File: src/rtl/alu_share_pkg.sv
// Shared types and constants for the round-robin ALU-sharing controller.
package alu_share_pkg;

    typedef enum logic [1:0] {
        IDLE = 2'd0,
        EXEC = 2'd1,
        RESP = 2'd2
    } state_t;

    // Bit positions inside the packed {S,ZR,CY,P,V} flag vector.
    localparam int FLG_S  = 4;
    localparam int FLG_ZR = 3;
    localparam int FLG_CY = 2;
    localparam int FLG_P  = 1;
    localparam int FLG_V  = 0;
    localparam int NFLG   = 5;

    localparam int NREQ_DEF = 4;
    localparam int W_DEF    = 16;

endpackage

File: src/rtl/alu_share_ctrl_rr_pick.sv
// Combinational round-robin picker: first asserted request after last_i, wrapping.
module rr_pick #(
    parameter int NREQ = 4,
    parameter int IDXW = $clog2(NREQ)
) (
    input  logic [NREQ-1:0] req_i,
    input  logic [IDXW-1:0] last_i,
    output logic [NREQ-1:0] grant_o,
    output logic [IDXW-1:0] idx_o,
    output logic            any_o
);

    logic [IDXW-1:0] cand;

    always_comb begin
        // NOTE: every output gets a default before the search so no path can infer a latch.
        grant_o = '0;
        idx_o   = '0;
        any_o   = 1'b0;
        cand    = '0;
        for (int off = 1; off <= NREQ; off++) begin
            cand = IDXW'((int'(last_i) + off) % NREQ);
            if (!any_o && req_i[cand]) begin
                any_o         = 1'b1;
                idx_o         = cand;
                grant_o[cand] = 1'b1;
            end
        end
    end

endmodule

File: src/rtl/alu_share_ctrl.sv
// Round-robin controller sharing one external combinational ALU adder among NREQ
// requesters, with valid/ready request and response channels.
module alu_share_ctrl
    import alu_share_pkg::*;
#(
    parameter int NREQ = NREQ_DEF,
    parameter int W    = W_DEF
) (
    input  logic             clk,
    input  logic             rst_n,
    input  logic [NREQ-1:0]  req_valid,
    input  logic [NREQ*W-1:0] req_x,
    input  logic [NREQ*W-1:0] req_y,
    output logic [NREQ-1:0]  req_ready,
    output logic [W-1:0]     alu_x,
    output logic [W-1:0]     alu_y,
    input  logic [W-1:0]     alu_z,
    input  logic [NFLG-1:0]  alu_flags,
    output logic [NREQ-1:0]  rsp_valid,
    output logic [W-1:0]     rsp_data,
    output logic [NFLG-1:0]  rsp_flags,
    input  logic [NREQ-1:0]  rsp_ready,
    output logic             busy,
    output logic [15:0]      op_count
);

    localparam int IDXW = $clog2(NREQ);

    state_t          state_q;
    logic [IDXW-1:0] last_grant_q;
    logic [IDXW-1:0] grant_q;
    logic [W-1:0]    alu_x_q;
    logic [W-1:0]    alu_y_q;
    logic [W-1:0]    rsp_data_q;
    logic [NFLG-1:0] rsp_flags_q;
    logic [15:0]     op_count_q;
    logic [15:0]     op_count_d;

    logic [NREQ-1:0] pick_grant;
    logic [IDXW-1:0] pick_idx;
    logic            pick_any;
    logic            rsp_done;

    rr_pick #(
        .NREQ (NREQ),
        .IDXW (IDXW)
    ) u_pick (
        .req_i   (req_valid),
        .last_i  (last_grant_q),
        .grant_o (pick_grant),
        .idx_o   (pick_idx),
        .any_o   (pick_any)
    );

    // Handshake outputs are decoded from state so they are all low right after reset.
    assign req_ready = (state_q == IDLE) ? pick_grant : '0;
    assign rsp_valid = (state_q == RESP) ? (NREQ'(1) << grant_q) : '0;
    assign busy      = (state_q != IDLE);
    assign rsp_done  = (state_q == RESP) && rsp_ready[grant_q];

    assign op_count_d = op_count_q + 16'(rsp_done);

    always_ff @(posedge clk) begin
        // NOTE: reset is synchronous, so it is tested inside the clocked block, not in the sensitivity list.
        if (!rst_n) begin
            state_q      <= IDLE;
            last_grant_q <= IDXW'(NREQ - 1);
            grant_q      <= '0;
            alu_x_q      <= '0;
            alu_y_q      <= '0;
            rsp_data_q   <= '0;
            rsp_flags_q  <= '0;
            op_count_q   <= '0;
        end else begin
            op_count_q <= op_count_d;
            case (state_q)
                IDLE: begin
                    if (pick_any) begin
                        alu_x_q <= req_x[int'(pick_idx)*W +: W];
                        alu_y_q <= req_y[int'(pick_idx)*W +: W];
                        grant_q <= pick_idx;
                        state_q <= EXEC;
                    end
                end
                EXEC: begin
                    rsp_data_q  <= alu_z;
                    rsp_flags_q <= alu_flags;
                    state_q     <= RESP;
                end
                RESP: begin
                    if (rsp_done) begin
                        last_grant_q <= grant_q;
                        state_q      <= IDLE;
                    end
                end
                default: state_q <= IDLE;
            endcase
        end
    end

    assign alu_x     = alu_x_q;
    assign alu_y     = alu_y_q;
    assign rsp_data  = rsp_data_q;
    assign rsp_flags = rsp_flags_q;
    assign op_count  = op_count_q;

endmodule

File: config.mk
export PLATFORM = asap7
export DESIGN_NAME = alu_share_ctrl
export DESIGN_NICKNAME = d
export VERILOG_FILES = /design/src/rtl/alu_share_pkg.sv /design/src/rtl/alu_share_ctrl_rr_pick.sv /design/src/rtl/alu_share_ctrl.sv
export SDC_FILE = /design/constraint.sdc
export NUM_CORES = 1
export LEC_CHECK = 0
export BUFFER_PORTS_ARGS = -buffer_cell BUFx2_ASAP7_75t_R
export CAP_MARGIN = 20
export CORE_UTILIZATION = 35
export CORNER = TC
export DETAILED_ROUTE_END_ITERATION = 8
export GPL_TIMING_DRIVEN = 0
export SYNTH_ARGS = -nofsm -noshare
export SYNTH_HDL_FRONTEND = slang
export SYNTH_HIERARCHICAL = 1
export SYNTH_MINIMUM_KEEP_SIZE = 0
export SYNTH_SLANG_ARGS = --single-unit
File: constraint.sdc
# times in ps, capacitances in fF
create_clock -name clk -period 390 [get_ports clk]
set_input_delay 78 -clock clk [delete_from_list [all_inputs] [get_ports clk]]
set_output_delay 78 -clock clk [all_outputs]
set_load 5 [all_outputs]
File: asap7_excerpts/config.mk
# Excerpt of asap7/config.mk
# A value set with ?= is a default, which the design's own settings replace.
export DONT_USE_CELLS          = *x1p*_ASAP7* *xp*_ASAP7*
export DONT_USE_CELLS          += SDF* ICG*
export MIN_ROUTING_LAYER       ?= M2
export MIN_CLK_ROUTING_LAYER   ?= M4
export MAX_ROUTING_LAYER       ?= M7
File: asap7_excerpts/tech.lef
# Excerpt of asap7/lef/asap7_tech_1x_201209.lef
LAYER M1
  TYPE ROUTING ;
  DIRECTION VERTICAL ;
  PITCH 0.036 ;
  WIDTH 0.018 ;
END M1
LAYER M2
  TYPE ROUTING ;
  DIRECTION HORIZONTAL ;
  WIDTH 0.018 ;
  PITCH 0.045 0.036 ;
END M2
LAYER M3
  TYPE ROUTING ;
  DIRECTION VERTICAL ;
  PITCH 0.036 ;
  WIDTH 0.018 ;
END M3
LAYER M4
  TYPE ROUTING ;
  DIRECTION HORIZONTAL ;
  PITCH 0.048 ;
  WIDTH 0.024 ;
END M4
LAYER M5
  TYPE ROUTING ;
  DIRECTION VERTICAL ;
  PITCH 0.048 ;
  WIDTH 0.024 ;
END M5
LAYER M6
  TYPE ROUTING ;
  DIRECTION HORIZONTAL ;
  PITCH 0.064 ;
  WIDTH 0.032 ;
END M6
LAYER M7
  TYPE ROUTING ;
  DIRECTION VERTICAL ;
  PITCH 0.064 ;
  WIDTH 0.032 ;
  TYPE ROUTING ;
  DIRECTION VERTICAL ;
END M7
# Excerpt of asap7/lef/asap7sc7p5t_28_R_1x_220121a.lef
SITE asap7sc7p5t
  CLASS CORE ;
  SIZE 0.054 BY 0.270 ;
END asap7sc7p5t
File: asap7_excerpts/setRC.tcl
# Excerpt of asap7/setRC.tcl
# Resistance in kohm and capacitance in fF, per um of wire. Final timing uses extracted values instead.
set_layer_rc -layer M2 -resistance 4.62311E-02 -capacitance 1.84542E-01
set_layer_rc -layer M3 -resistance 3.63251E-02 -capacitance 1.53955E-01
set_layer_rc -layer M4 -resistance 2.03083E-02 -capacitance 1.89434E-01
set_layer_rc -layer M5 -resistance 1.93005E-02 -capacitance 1.71593E-01
set_layer_rc -layer M6 -resistance 1.18619E-02 -capacitance 1.76146E-01
set_layer_rc -layer M7 -resistance 1.25311E-02 -capacitance 1.47030E-01
set_wire_rc -signal -resistance 3.23151E-02 -capacitance 1.73323E-01
set_wire_rc -clock -resistance 5.13971E-02 -capacitance 1.44549E-01
File: asap7_excerpts/cells.lib
/* An excerpt, not the whole library; the values are those that the flow read. It holds, for a
   selection of cell families, the type with the most instances after synthesis (run 1). It also
   covers part of the worst setup path after layout (run 1). Delay tables are given for some arcs of
   that path, cut to the rows and columns near its slews and loads. The other tables are samples,
   cut to their first index points. Units and nominal conditions, the same in each file, are given
   once. Other cells, attributes and tables are omitted. */
/* asap7/lib/NLDM/asap7sc7p5t_AO_RVT_TT_nldm_211120.lib.gz */
library (asap7sc7p5t_AO_RVT_TT_nldm_211120) {
  delay_model : table_lookup;
  capacitive_load_unit (1,ff);
  leakage_power_unit : "1pW";
  time_unit : "1ps";
  voltage_unit : "1V";
  input_threshold_pct_fall : 50;
  input_threshold_pct_rise : 50;
  nom_temperature : 25;
  nom_voltage : 0.7;
  output_threshold_pct_fall : 50;
  output_threshold_pct_rise : 50;
  slew_lower_threshold_pct_fall : 10;
  slew_lower_threshold_pct_rise : 10;
  slew_upper_threshold_pct_fall : 90;
  slew_upper_threshold_pct_rise : 90;
  operating_conditions (PVT_0P7V_25C) {
    process : 1;
    temperature : 25;
    voltage : 0.7;
  }
  power_lut_template (power_template_7x7_x1) {
    variable_1 : input_transition_time;
    variable_2 : total_output_net_capacitance;
  }
  cell (AO21x1_ASAP7_75t_R) {
    area : 0.08748;
    leakage_power () {
      value : 121.333;
    }
    pin (Y) {
      direction : output;
      function : "(A1 * A2) + (B)";
      internal_power () {
        related_pin : "B";
        when : "(!A1 * !A2)";
        rise_power (power_template_7x7_x1) {
          index_1 ("5, 10, 20");
          index_2 ("0.72, 1.44, 2.88");
          values ( \
            "0.101072, 0.105126, 0.108445", \
            "0.096912, 0.100737, 0.104178", \
            "0.092836, 0.0960597, 0.100402" \
          );
        }
      }
    }
    pin (A1) {
      direction : input;
      capacitance : 0.556025;
    }
    pin (A2) {
      direction : input;
      capacitance : 0.57002;
    }
    pin (B) {
      direction : input;
      capacitance : 0.570737;
    }
  }
}
/* asap7/lib/NLDM/asap7sc7p5t_INVBUF_RVT_TT_nldm_220122.lib.gz */
library (asap7sc7p5t_INVBUF_RVT_TT_nldm_211120) {
  lu_table_template (delay_template_7x7_x1) {
    variable_1 : input_net_transition;
    variable_2 : total_output_net_capacitance;
  }
  cell (BUFx2_ASAP7_75t_R) {
    area : 0.0729;
    pin (Y) {
      direction : output;
      function : "A";
      timing () {
        related_pin : "A";
        timing_sense : positive_unate;
        timing_type : combinational;
        cell_rise (delay_template_7x7_x1) {
          index_1 ("10, 20, 40");
          index_2 ("1.44, 2.88, 5.76");
          values ( \
            "18.9382, 22.2233, 28.3809", \
            "22.2077, 25.515, 31.5351", \
            "27.6291, 31.04, 37.1229" \
          );
        }
      }
    }
    pin (A) {
      direction : input;
      capacitance : 0.534279;
    }
  }
  cell (INVx1_ASAP7_75t_R) {
    area : 0.04374;
    leakage_power () {
      value : 51.1588;
    }
    pin (Y) {
      direction : output;
      function : "!A";
      timing () {
        related_pin : "A";
        timing_sense : negative_unate;
        timing_type : combinational;
        cell_fall (delay_template_7x7_x1) {
          index_1 ("10, 20, 40");
          index_2 ("2.88, 5.76");
          values ( \
            "14.8368, 24.1492", \
            "18.4017, 27.697", \
            "24.5832, 35.049" \
          );
        }
      }
    }
    pin (A) {
      direction : input;
      capacitance : 0.619928;
    }
  }
}
/* asap7/lib/NLDM/asap7sc7p5t_OA_RVT_TT_nldm_211120.lib.gz */
library (asap7sc7p5t_OA_RVT_TT_nldm_211120) {
  lu_table_template (delay_template_7x7_x1) {
    variable_1 : input_net_transition;
    variable_2 : total_output_net_capacitance;
  }
  cell (OA21x2_ASAP7_75t_R) {
    area : 0.10206;
    pin (Y) {
      direction : output;
      function : "(A1 * B) + (A2 * B)";
      timing () {
        related_pin : "A1";
        timing_sense : positive_unate;
        timing_type : combinational;
        cell_fall (delay_template_7x7_x1) {
          index_1 ("20, 40");
          index_2 ("1.44, 2.88");
          values ( \
            "27.6404, 31.1131", \
            "32.2388, 35.7356" \
          );
        }
      }
    }
    pin (A1) {
      direction : input;
      capacitance : 0.554684;
    }
    pin (A2) {
      direction : input;
      capacitance : 0.584891;
    }
    pin (B) {
      direction : input;
      capacitance : 0.572654;
    }
  }
}
/* asap7/lib/NLDM/asap7sc7p5t_SEQ_RVT_TT_nldm_220123.lib */
library (asap7sc7p5t_SEQ_RVT_TT_nldm_220123) {
  lu_table_template (delay_template_7x7) {
    variable_1 : input_net_transition;
    variable_2 : total_output_net_capacitance;
  }
  power_lut_template (passive_power_template_7x1) {
    variable_1 : input_transition_time;
  }
  cell (DFFHQNx1_ASAP7_75t_R) {
    area : 0.2916;
    leakage_power () {
      value : 229.737;
    }
    pin (QN) {
      direction : output;
      function : "IQN";
      timing () {
        related_pin : "CLK";
        timing_sense : non_unate;
        timing_type : rising_edge;
        cell_fall (delay_template_7x7) {
          index_1 ("20, 40");
          index_2 ("0.72, 1.44, 2.88");
          values ( \
            "50.4067, 55.6394, 63.9543", \
            "56.0443, 61.2689, 69.5821" \
          );
        }
      }
    }
    pin (CLK) {
      direction : input;
      capacitance : 0.474736;
      internal_power () {
        when : "(!D * !QN)";
        fall_power (passive_power_template_7x1) {
          index_1 ("5, 10");
          values ( \
            "0.573837, 0.570405" \
          );
        }
      }
    }
    pin (D) {
      direction : input;
      capacitance : 0.558822;
    }
    ff (IQN,IQNN) {
      clocked_on : "CLK";
      next_state : "!D";
    }
  }
}
/* asap7/lib/NLDM/asap7sc7p5t_SIMPLE_RVT_TT_nldm_211120.lib.gz */
library (asap7sc7p5t_SIMPLE_RVT_TT_nldm_211120) {
  lu_table_template (delay_template_7x7_x1) {
    variable_1 : input_net_transition;
    variable_2 : total_output_net_capacitance;
  }
  cell (AND2x2_ASAP7_75t_R) {
    area : 0.08748;
    pin (Y) {
      direction : output;
      function : "(A * B)";
      timing () {
        related_pin : "B";
        timing_sense : positive_unate;
        timing_type : combinational;
        cell_rise (delay_template_7x7_x1) {
          index_1 ("20, 40");
          index_2 ("1.44, 2.88");
          values ( \
            "24.0901, 27.6689", \
            "29.1856, 32.8519" \
          );
        }
      }
    }
    pin (A) {
      direction : input;
      capacitance : 0.483326;
    }
    pin (B) {
      direction : input;
      capacitance : 0.526322;
    }
  }
}
Word-level counts from Yosys, hierarchy flattened
Cells that the tools add are included.
Operators by class
  add/subtract/negate cells: 5
  order comparisons: 9
  equality and inequality tests: 4
  shift operators: 3
  multiplexer cells: 35
  bitwise operators: 3
  reduce and logical (&&, ||, !) cells: 16
Operators with widths (number)
  variable part select 64 x 7 -> 16 bit: 2
  two-way mux 4 bit: 6
  adder 16 x 1 -> 16 bit: 1
  less-than comparator 2 x 3 -> 1 bit (second input constant): 5
  two-way mux 1 bit: 13
  two-way mux 2 bit: 6
  OR 4 bit: 3
  binary-select mux 1 bit (select 2 bit): 5
  demux 1 bit (select 2 bit): 4
  greater-or-equal comparator 2 x 1 -> 1 bit (second input constant): 4
  logical AND 1 bit: 8
  case mux 2 bit (3 select lines): 1
  AND reduction 2 bit: 3
  adder 2 x 1 -> 2 bit (second input constant): 2
  adder 2 bit (second input constant): 2
  inequality test 2 bit (second input constant): 2
  left shift 1 x 2 -> 4 bit (first input constant): 1
  zero test 1 bit: 3
  equality test 2 x 1 -> 1 bit (second input constant): 1
  equality test 2 bit (second input constant): 1
  zero test 2 bit: 1
  nonzero test 2 bit: 1
Word-level totals
  register bits after elaboration: 75
  bits of input ports: 159
  output and inout port bits: 78
  word-level logic and storage cells: 83

Logic depth before layout (Yosys ltp)
Gate-level depths: netlist (run 1).
  depth in word-level cells: 15
  gate-level depth with buffers: 13
  depth with buffers taken out: 10

Hierarchy
The synthesis (run 1) kept the hierarchy.
Modules (own cells, without submodules)
  alu_share_ctrl: instances 1, cells an instance 590, area each 65.814 um^2, seq. area each 21.870 um^2
  rr_pick: instances 1, cells an instance 33, area each 3.397 um^2, seq. area each 0.000 um^2

Least setup slack after synthesis (run 1)
No wires, ideal clock.
  kind: input -> register
  start: in req_valid[3]
  end: reg alu_x_q[6], in the netlist alu_x[6]
  library setup time: 20.1 ps
  arrival: 338.2 ps
  required time: 369.9 ps
  path slack: 31.6 ps
  cell stages on the path: 12
  path buffers: 3
  cells stage by stage: BUFx6f NAND2x2 OAI21x1 AO32x1 AO21x2 BUFx2 INVx2 BUFx2 AO21x1 OR2x2 OA21x2 OA211x2
On the way
  longest elaborated chain between the ends: 13
  elaborated cells on any way between the ends: 24
  those cells by class: shift: 1; mux: 16; reduce/logical: 7
Ends and longest elaborated chain
  from (decl): line alu_share_ctrl.sv:11  | input logic [NREQ-1:0] req_valid,
  binary-select mux 1 bit (select 2 bit): line alu_share_ctrl_rr_pick.sv:23  | if (!any_o && req_i[cand]) begin
  two-way mux 1 bit (not written as such): line alu_share_ctrl_rr_pick.sv:23
  two-way mux 1 bit: line alu_share_ctrl_rr_pick.sv:23
  zero test 1 bit: line alu_share_ctrl_rr_pick.sv:23
  logical AND 1 bit: line alu_share_ctrl_rr_pick.sv:23
  two-way mux 1 bit: line alu_share_ctrl_rr_pick.sv:23
  zero test 1 bit: line alu_share_ctrl_rr_pick.sv:23
  logical AND 1 bit: line alu_share_ctrl_rr_pick.sv:23
  two-way mux 1 bit: line alu_share_ctrl_rr_pick.sv:23
  zero test 1 bit: line alu_share_ctrl_rr_pick.sv:23
  logical AND 1 bit: line alu_share_ctrl_rr_pick.sv:23
  two-way mux 2 bit (*): line alu_share_ctrl_rr_pick.sv:23
  named net pick_idx[0]: line alu_share_ctrl.sv:40  | logic [IDXW-1:0] pick_idx;
  variable part select 64 x 7 -> 16 bit (*): line alu_share_ctrl.sv:79  | alu_x_q <= req_x[int'(pick_idx)*W +: W];
  to (signal assigned): line alu_share_ctrl.sv:79
  to (decl): line alu_share_ctrl.sv:32  | logic [W-1:0] alu_x_q;
Mark *: on every way through the listed nets, which the timed path passes. The rest lies on a longest branch. The select of a mux whose other input is x is not followed.
A chain may end at the register's enable or synchronous reset.

Worst setup path after layout (run 1)
  start: reg last_grant_q[0]
  end: out req_ready[3]
On the way
  longest elaborated chain between the ends: 14
  elaborated cells on any way between the ends: 49
  those cells by class: add/sub: 4; order compare: 8; mux: 24; bitwise: 3; reduce/logical: 10
Ends and longest elaborated chain
  from (decl): line alu_share_ctrl.sv:30  | logic [IDXW-1:0] last_grant_q;
  from (signal assigned): line alu_share_ctrl.sv:67  | last_grant_q <= IDXW'(NREQ - 1);
  from (signal assigned): line alu_share_ctrl.sv:92  | last_grant_q <= grant_q;
  parallel branches: the longest is 12 deep, another holds less-than comparator 2 x 3 -> 1 bit
  two-way mux 4 bit (*): line alu_share_ctrl_rr_pick.sv:23
  named net pick_grant[3]: line alu_share_ctrl.sv:39  | logic [NREQ-1:0] pick_grant;
  two-way mux 4 bit (*): line alu_share_ctrl.sv:56  | assign req_ready = (state_q == IDLE) ? pick_grant : '0;
  to (decl): line alu_share_ctrl.sv:14  | output logic [NREQ-1:0] req_ready,
Mark *: on every way through the listed nets, which the timed path passes. The select of a mux whose other input is x is not followed.

Use of the excerpt's cells after synthesis (run 1)
Cells by type
  AO21x1: number 92, area 8.048 um^2
  INVx1: number 86, area 3.762 um^2
  DFFHQNx1: number 75, area 21.870 um^2
  AND2x2: number 72, area 6.299 um^2
  BUFx2: number 45, area 3.280 um^2
  OA21x2: number 38, area 3.878 um^2
  other types (24): number 215, area 22.074 um^2
  total: number 623, area 69.211 um^2

Cell delays on the worst setup path of the routed design (run 1)
Extracted parasitics: loads include the wires, and delays are computed at the effective capacitance, not at the whole load.
Launch
  kind: register -> output
  clock arrival at the launching flip-flop: 62.3 ps
Arc by arc
  DFFHQNx1: pins CLK to QN, transitions rise to fall, wire delay to the input 0.0 ps, slew at the input 22.8 ps, fanout 2, load 1.34 fF, cell delay 55.7 ps, arrival at the output 118.0 ps
  INVx1: pins A to Y, transitions fall to rise, wire delay to the input 0.1 ps, slew at the input 24.0 ps, fanout 4, load 3.34 fF, cell delay 24.2 ps, arrival at the output 142.3 ps
  INVx1: pins A to Y, transitions rise to fall, wire delay to the input 0.3 ps, slew at the input 34.7 ps, fanout 6, load 4.60 fF, cell delay 28.6 ps, arrival at the output 171.2 ps
  OA21x2: pins A1 to Y, transitions fall to fall, wire delay to the input 0.8 ps, slew at the input 39.3 ps, fanout 1, load 1.25 fF, cell delay 31.6 ps, arrival at the output 203.6 ps
  OAI22x1: pins A2 to Y, transitions fall to rise, wire delay to the input 0.1 ps, slew at the input 11.1 ps, fanout 1, load 0.70 fF, cell delay 11.9 ps, arrival at the output 215.6 ps
  AND2x2: pins B to Y, transitions rise to rise, wire delay to the input 0.1 ps, slew at the input 22.7 ps, fanout 1, load 0.63 fF, cell delay 22.8 ps, arrival at the output 238.4 ps
  AND3x1: pins C to Y, transitions rise to rise, wire delay to the input 0.0 ps, slew at the input 8.4 ps, fanout 1, load 0.57 fF, cell delay 23.2 ps, arrival at the output 261.6 ps
  BUFx2: pins A to Y, transitions rise to rise, wire delay to the input 0.0 ps, slew at the input 12.1 ps, fanout 1, load 5.30 fF, cell delay 27.7 ps, arrival at the output 289.3 ps
At the end point
  arrival: 290.0 ps
  required time: 312.0 ps
  path slack: 22.0 ps

==> impl_metrics.ini, run 1 <==
[global_route]
first_global_vias = 5945
grt_max_degree = 13
grt_pass1_wl_um = 2900
track_usage_pct = 8.68
grt_overflow = 0

[route]
first_pass_iters = 4
drc = 0
wl_per_cell_um = 1.89
dr.first_iter.drc_count = 121
wirelength_um = 1840
routed_via_density = 6.14
ant_nets = 0
vias = 5977

[critical_path]
worstSetupPathType = register to primary output
critPathArrivalTime_ps = 290
critPathMaxFanout = 6
start_kind = register
critPathCaptureType = primary output
required_ps = 312

[sta]
clock.fmax_ghz = 2.72
setup_violations = 0
worst_slew_pin_slew_ps = 59.2
hold_viol = 0
slew_headroom_pct = 81.5
period_needed_ps = 368
skew_ps = 4.10
finalCritPeriodShare_pct = 94.4
finalSetupTns_ps = 0
grt_setup_unrepaired = no
whs_ps = 43.7
slew_violations = 0

[final_layout]
nNetsFinal = 1026
seqCellArea_um2 = 21.9
fin_area_um2 = 91.3
syn_to_final_growth_pct = 31.9
num_antenna_cells = 0
drive_above_1_share_pct = 59.2
utilization_pct = 47.4
n_fill_cell = 1152
multi_input_area_um2 = 39.6

[yosys]
dominantRegCellSynth = DFFHQNx1
synth.most_common_cell = AO21x1
synth_warnings = 33
synth_top_area_cell = DFFHQNx1
synth_top_area_share_pct = 31.6
ys_ff_latch = 75
syn-num-nets = 782
synth_seq_area_share_pct = 31.6
synth-async-reset-ratio_pct = 0
yosys-top-cells-area = DFFHQNx1, AO21x1, OA211x2
syn_area_um2 = 69.2
synth_cells = 623
ys_top_cells_by_count = AO21x1, INVx1, DFFHQNx1, AND2x2, OA211x2
synth.distinct_cells = 30
synth_area_per_cell_um2 = 0.111

[floorplanning]
core_region_area_um2 = 193
die_w_um = 16.1
fp.dieH_um = 16.1
io_pins = 237
die_area_um2 = 258
row_count = 51
initial_core_util_pct = 35.9

[placement]
hpwl_um = 1530
gp_congestion = 0.563
post_dp_cell_area_um2 = 89.2
io_buffers = 234

[clock_network]
clockRootBuffer = BUFx4
clk_pin_slew_ps = 24
cts_inserted_buffers = 9
cts.sinks = 75
htree_levels = 3
max-clock-path-buffers = 2
cts_setup_buffers = 0
clkLatencyLatePin_ps = 64
cts_tree = built

[power]
vdd_drop_max_mv = 2.10
power_density_nw_per_um2 = 8600
p_leak_nw = 82.4

[outcome]
status = completed

[run]
cap_violations = 0

[min_path]
hold_path_class = input pin to register
## cells by family (layout without fill, tap and decap cells)
logic type | after synthesis | in the layout | share of synthesized area (%)
buffers and inverters | 137 | 386 | 11.2
xor gates and xnor gates | 2 | 2 | 0.463
DFF | 75 | 75 | 31.6
and+or+nand+nor | 196 | 196 | 25.3
AOI/OAI and AO/OA | 213 | 213 | 31.4
## timing repair
action / CTS / global route
setup endpoints to repair: 0 / 27
gates resized for setup: 0 / 6
hold buffers: 0 / 0
## routing by layer
layer / vias to the layer above / GRT usage, % / wire (um)
M2: 2936 / 18.6 / 718
M7: - / 0 / 0
M6: 0 / 0 / 0
M3: 379 / 14.5 / 723
M1: 2556 / - / -
M4: 106 / 6.19 / 284
M5: 0 / 3.95 / 114
## through the flow
| step | cells | total power [mW] | worst slack (ps) |
|---|---|---|---|
| 6_report | 974 | 0.785 | 22.0 |
| 5_1_grt | 974 | 0.814 | 8.20 |
| 4_1_cts | 975 | 0.791 | 3.09 |
| 3_5_place_dp | 959 | 0.624 | -9.00 |
| 3_3_place_gp | 959 | 0.624 | -10.6 |
| 2_1_floorplan | 623 | 0.542 | 31.6 |
## where the power goes
group	leakage (nW)	internal (mW)	switching (mW)	total [mW]
logic	62.9	0.167	0.163	0.329
clock network	2.59	0.0914	0.0818	0.173
registers	16.8	0.268	0.0153	0.283
total	82.4	0.526	0.260	0.785
## critical path, cell delays in order (launching register included)
cell and delay, ps:
DFFHQNx1 56, INVx1 24, INVx1 29, OA21x2 32
OAI22x1 12, AND2x2 23, AND3x1 23, BUFx2 28
## cell usage in the layout, fill, tap and decap left out
master    netlist  layout
INVx3           0       2
OAI22x1         1       1
AND3x1         14      14
AOI221x1        1       1
XNOR2x2         2       2
AND3x2          1       1
OA211x2        63      63
OAI21x1        11      11
BUFx10          0       1
NOR2x1          6       6
OR2x2          36      36
OR4x2           1       1
OR3x1          13      13
AND4x1          1       1
AO21x1         92      92
NAND2x1        43      43
NAND2x2         1       1
AO32x1          2       2
DFFHQNx1       75      75
BUFx24          0       1
INVx2           3       2
OA21x2         38      38
INVx1          86      86
BUFx2          45     275
BUFx12f         1       1
BUFx3           0       4
NOR3x1          2       2
OR5x1           2       2
INVx4           0       1
BUFx6f          2       2
BUFx4f          0       2
AOI21x1         1       1
OR4x1           4       4
AO22x1          2       2
BUFx4           0       9
AND2x2         72      72
AO21x2          2       2
## sequential cells by signal, indices dropped and copies added (netlist names)
register,cells
rsp_flags,5
grant_q,2
last_grant_q,2
state_q,2
alu_x,16
rsp_data,16
op_count,16
alu_y,16
## final cells by class
cell class,instances,share of cell area [%]
Tap cell,102,3.26
Clock inverter,2,0.160
Inverter,89,4.35
Multi-Input combinational cell,411,43.4
Clock buffer,14,2.04
Timing Repair Buffer,234,18.7
Sequential cell,75,24.0
Buffer,47,4.19
## path summary, 6_finish.rpt
| kind | start | slack [ps] | cells after the start | end |
|---|---|---|---|---|
| worst max-delay path | last_grant_q[0] | 22 | 7 | req_ready[3] |
| worst min-delay path | alu_z[4] | 44 | 2 | rsp_data[4] |
| worst max register to register | last_grant_q[1] | 27 | 12 | alu_x[13] |
| worst min register to register | last_grant_q[0] | 70 | 2 | last_grant_q[0] |
Note: power is estimated with default switching activity, not from simulation.
==> run 2: changes to the inputs <==
ABC_AREA = 1   (was default)
==> run 2 against run 1 <==
The flow now finishes with violations (negative setup slack); via count is 12% higher; register-to-register slack worse by 66 ps; global-route usage rose by 0.43 points; final cell count up 8.2%; largest cell class unchanged; die area increased by 8.2%; combinational power increased to 3.6 times the previous value; worst setup slack worse by 69 ps; first-iteration DRC count down 40%.
==> impl_metrics.ini, run 2 <==
[clock_network]
max-clock-path-buffers = 2
clkLatencyLatePin_ps = 65
cts_hold_buf = 0
clk_pin_slew_ps = 25
cts_inserted_buffers = 9
cts_tree = built
htree_levels = 3
clockRootBuffer = BUFx4
cts.sinks = 75

[yosys]
synth-async-reset-ratio_pct = 0
synth_top_area_share_pct = 28.9
synth.most_common_cell = OA21x2
synth_area_per_cell_um2 = 0.115
syn_area_um2 = 75.7
yosys-top-cells-area = DFFHQNx1, OA21x2, INVx1
syn-num-nets = 816
synth_seq_area_share_pct = 28.9
ys_ff_latch = 75
synth_cells = 657
synth_top_area_cell = DFFHQNx1
dominantRegCellSynth = DFFHQNx1
synth.distinct_cells = 31
synth_warnings = 33
ys_top_cells_by_count = OA21x2, INVx1, DFFHQNx1, NAND2x1, BUFx2

[power]
vdd_drop_max_mv = 3.73
power_density_nw_per_um2 = 16300
p_leak_nw = 102
p_total_mw = 1.71

[global_route]
grt_overflow = 0
grt_max_degree = 13
track_usage_pct = 9.11
first_global_vias = 6451
grt_pass1_wl_um = 3260

[sta]
hold_viol = 0
finalCritPeriodShare_pct = 112
period_needed_ps = 437
worst_slew_pin_slew_ps = 74.0
slew_violations = 0
skew_ps = 4.45
fin_ws_ps = -47.5
slew_headroom_pct = 76.9
setup_violations = 38
clock.fmax_ghz = 2.29
grt_setup_unrepaired = yes

[placement]
hpwl_um = 1670
io_buffers = 235
gp_congestion = 0.549
pre_cts_slack_ps = -47.4

[floorplanning]
fp.dieH_um = 16.7
io_pins = 237
core_region_area_um2 = 213
die_area_um2 = 279
row_count = 54
die_w_um = 16.7
initial_core_util_pct = 35.5

[critical_path]
critPathArrivalTime_ps = 359
required_ps = 312
worst-r2r-setup-slack_ps = -38
start_kind = register
critPathCaptureType = primary output
critPathMaxFanout = 5
worstSetupPathType = register to primary output

[final_layout]
final_common_cell = BUFx2
syn_to_final_growth_pct = 38.5
nNetsFinal = 1101
utilization_pct = 49.2
final_cell_mix = BUFx2, OA21x2, INVx1
num_antenna_cells = 0
drive_above_1_share_pct = 63.6

[route]
wirelength_um = 2170
wl_m3_um = 923
dr.first_iter.drc_count = 73
m4WireLength_um = 299
routed_via_density = 6.35
first_pass_iters = 4
drc = 0
vias = 6688
wl_per_cell_um = 2.06
ant_nets = 0
highest_layer = M5
m2_length_um = 850

[min_path]
hold_path_class = input pin to register

[outcome]
violations = negative setup slack
status = complete, but fails checks

[run]
cap_violations = 0
[run 2: cell types whose count changed in the layout (fill, tap and decap cells not counted), moves of 17 or more]
cell	change
AOI21x1	+18
AO21x1	-82
NOR2x1	+17
OA21x2	+154
BUFx3	+27
OR3x1	+22
OR2x2	-35
BUFx2	-24
BUFx6f	+18
AND2x2	-58
OA211x2	-41
[run 2: per-stage QoR]
stage	instances	hold WS, ps	setup TNS [ps]	area (um^2)
after global routing	1054	38.0	-1805	105
final	1054	42.5	-1297	105
after detailed placement	1000	53.0	-1492	96.0
after global placement	1000	52.8	-1446	96.0
after CTS	1037	40.4	-887	102
after floorplan	657	51.4	-98.4	75.8
[run 2: worst paths after layout]
check	start	endpoint	cells after the start
hold / removal	alu_z[8]	rsp_data[8]	2
hold reg to reg	op_count[7]	op_count[7]	1
setup / recovery	last_grant_q[0]	req_ready[2]	10
setup reg to reg	last_grant_q[0]	alu_x[0]	15
[run 2: routing by layer]
layer,GRT usage [%],up-vias
M1,-,2752
M7,0,-
M5,3.14,0
M4,6.17,98
M2,19.7,3438
M3,16.1,400
M6,0,0
[run 2: logic make-up after synthesis]
logic type / after synthesis / share of synthesized area [%]
XOR/XNOR: 3 / 0.655
AND/OR/NAND/NOR: 164 / 21.7
flip-flops: 75 / 28.9
AO/OA/AOI/OAI: 270 / 37.6
buffers and inverters: 145 / 11.1
[run 2: worst max-delay path: stages (launching register included)]
cell	delay, ps
DFFHQNx1	56
INVx2	17
BUFx12f	23
XNOR2x2	40
OAI21x1	20
NAND2x2	29
NOR3x2	33
AOI21x1	23
OAI21x1	12
AND3x1	18
BUFx3	23
[run 2: cell type report]
| type | count | area (um^2) |
|---|---|---|
| fill | 1240 | 108 |
| multi-input combinational | 438 | 46.1 |
| sequential | 75 | 21.9 |
| timing repair buffer | 273 | 21.6 |
| buffer | 45 | 5.82 |
| inverter | 99 | 4.69 |
| tap | 108 | 3.15 |
| clock buffer | 12 | 1.36 |
| clock inverter | 3 | 0.248 |
| timing repair inverter | 1 | 0.0437 |
[run 2: power breakdown]
part           switching, mW  total [mW]  leakage (nW)  internal [mW]
clock network         0.0839       0.149          1.94         0.0652
logic                  0.562        1.18          83.0          0.620
registers             0.0323       0.382          16.8          0.350
[run 2: repair_timing]
item / 4_1_cts / 5_1_grt
resized for setup: 73 / 37
setup endpoints to repair: 39 / 39
pin swaps: 4 / 12
gates cloned: 7 / 6
setup buffers: 16 / 12
==> run 3: changes to the inputs <==
PLACE_DENSITY_LB_ADDON = 0.2   (was default)
==> run 3 against run 2 <==
The run still ends with negative setup slack unresolved; global-route usage shrank 0.44 points; final cell count shrank 0.95%; total power shrank 1.9%; fmax grew 0.18%; clock power grew 25%; combinational power shrank 6%; utilization shrank 0.88 points; sequential cell count is the same; critical path type unchanged; critical endpoint is now req_ready[1].
==> impl_metrics.ini, run 3 (same netlist as run 2, synthesis figures left out) <==
[outcome]
status = complete, but fails checks
violations = negative setup slack

[floorplanning]
die_area_um2 = 279
initial_core_util_pct = 35.5
die_w_um = 16.7
row_count = 54
io_pins = 237
core_region_area_um2 = 213
fp.dieH_um = 16.7

[route]
wirelength_um = 2080
routed_via_density = 6.30
first_pass_iters = 2
dr.first_iter.drc_count = 90
vias = 6578
wl_per_cell_um = 1.99
ant_nets = 0
drc = 0

[global_route]
track_usage_pct = 8.67
grt_max_degree = 13
first_global_vias = 6442
grt_overflow = 0
grt_pass1_wl_um = 3130

[sta]
setup_violations = 36
finalCritPeriodShare_pct = 112
clock.fmax_ghz = 2.29
fin_ws_ps = -46.7
skew_ps = 3.78
slew_violations = 0
finalSetupTns_ps = -1340
worst_slew_pin_slew_ps = 76.1
period_needed_ps = 437
hold_viol = 0
grt_setup_unrepaired = yes
slew_headroom_pct = 76.2

[clock_network]
cts_inserted_buffers = 9
max-clock-path-buffers = 2
clk_pin_slew_ps = 25
htree_levels = 3
clkLatencyLatePin_ps = 63
clockRootBuffer = BUFx4
cts_tree = built
cts.sinks = 75

[final_layout]
final_cell_mix = BUFx2, OA21x2, INVx1
final_common_cell = BUFx2
num_antenna_cells = 0
drive_above_1_share_pct = 63.1
nNetsFinal = 1091
syn_to_final_growth_pct = 36.0
n_fill_cell = 1242
fin_cells = 1044

[critical_path]
required_ps = 312
worstSetupPathType = register to primary output
critPathCaptureType = primary output
start_kind = register
critPathMaxFanout = 7
critPathArrivalTime_ps = 359
crit_end = req_ready[1]
rr_endpoint = alu_x[6]
critPathLaunch = last_grant_q[0]
worst-r2r-setup-slack_ps = -42
regToRegStartpoint = last_grant_q[0]
rr_worst_depth = 14

[placement]
dp.cells = 1000
io_buffers = 235
pre_cts_slack_ps = -46.9
hpwl_um = 1640
gp_congestion = 0.546

[power]
power_density_nw_per_um2 = 16300
p_leak_nw = 98.0
vdd_drop_max_mv = 3.29

[min_path]
hold_path_class = input pin to register

[run]
cap_violations = 0
==> run 3: cell count changes in the layout (fill, tap and decap cells not counted), moves of 2 or more <==
cell / delta
BUFx12f: -6
BUFx2: +5
BUFx6f: -5
BUFx3: -3
AND2x2: -2
AND2x4: +2
BUFx10: +2
NAND2x2: -2
==> run 3: how the worst min path moves through the flow <==
stage,from,endpoint,cells past startpoint
after floorplan,op_count[7],op_count[7],1
after global placement,op_count[7],op_count[7],1
after detailed placement,op_count[7],op_count[7],1
after CTS,alu_z[14],rsp_data[14],2
after global routing,alu_z[6],rsp_data[6],2
final,alu_z[14],rsp_data[14],2
==> run 3: power breakdown <==
| part | leakage, nW | internal, mW | switching (mW) |
|---|---|---|---|
| Combinational | 78.2 | 0.572 | 0.540 |
| Clock | 2.91 | 0.103 | 0.0831 |
| Sequential | 16.8 | 0.350 | 0.0327 |
| Total | 98.0 | 1.03 | 0.656 |
==> run 3: repair_timing <==
item	4_1_cts	5_1_grt
pin swaps	6	9
cloned	0	7
resized for setup	35	45
hold buffers	0	0
setup buffers	6	17
endpoints found under the setup margin	39	38
==> run 3: metal layers <==
metal  wire, um  vias to the layer above  GRT usage [%]
M1            -                     2733              -
M2          800                     3373           18.1
M3          881                      375           15.3
M4          308                       97           6.65
M5           88                        0           2.89
M6            0                        0              0
M7            0                        -              0
==> run 3: layout make-up <==
class	instances	area [um^2]	share of cell area [%]
buffer	45	4.96	4.81
clock buffer	14	2.04	1.98
clock inverter	1	0.102	0.0991
inverter	99	4.64	4.50
multi-input combinational	437	45.9	44.6
sequential	75	21.9	21.2
tap	108	3.15	3.06
timing repair buffer	264	20.3	19.7
timing repair inverter	1	0.0583	0.0566
==> run 3: critical path, cell delays in order (launching register included) <==
cell and delay, ps:
DFFHQNx1 67, INVx3 27, BUFx12f 25, NOR2x2 12, OAI21x1 19, NAND2x2 21, INVx3 16, NAND3x1 16
NOR2x1 14, NOR2x1 14, NAND2x1 11, AND3x1 25, BUFx3 24
==> run 3: per-stage QoR <==
step	utilization, %	cell area, um^2	hold slack [ps]	power [mW]
3_5_place_dp	45.0	96.0	53.2	1.40
4_1_cts	46.6	99.4	40.1	1.61
6_report	48.3	103	43.3	1.68
3_3_place_gp	45.0	96.0	52.8	1.40
2_1_floorplan	-	75.8	51.4	1.22
5_1_grt	48.3	103	37.8	1.75
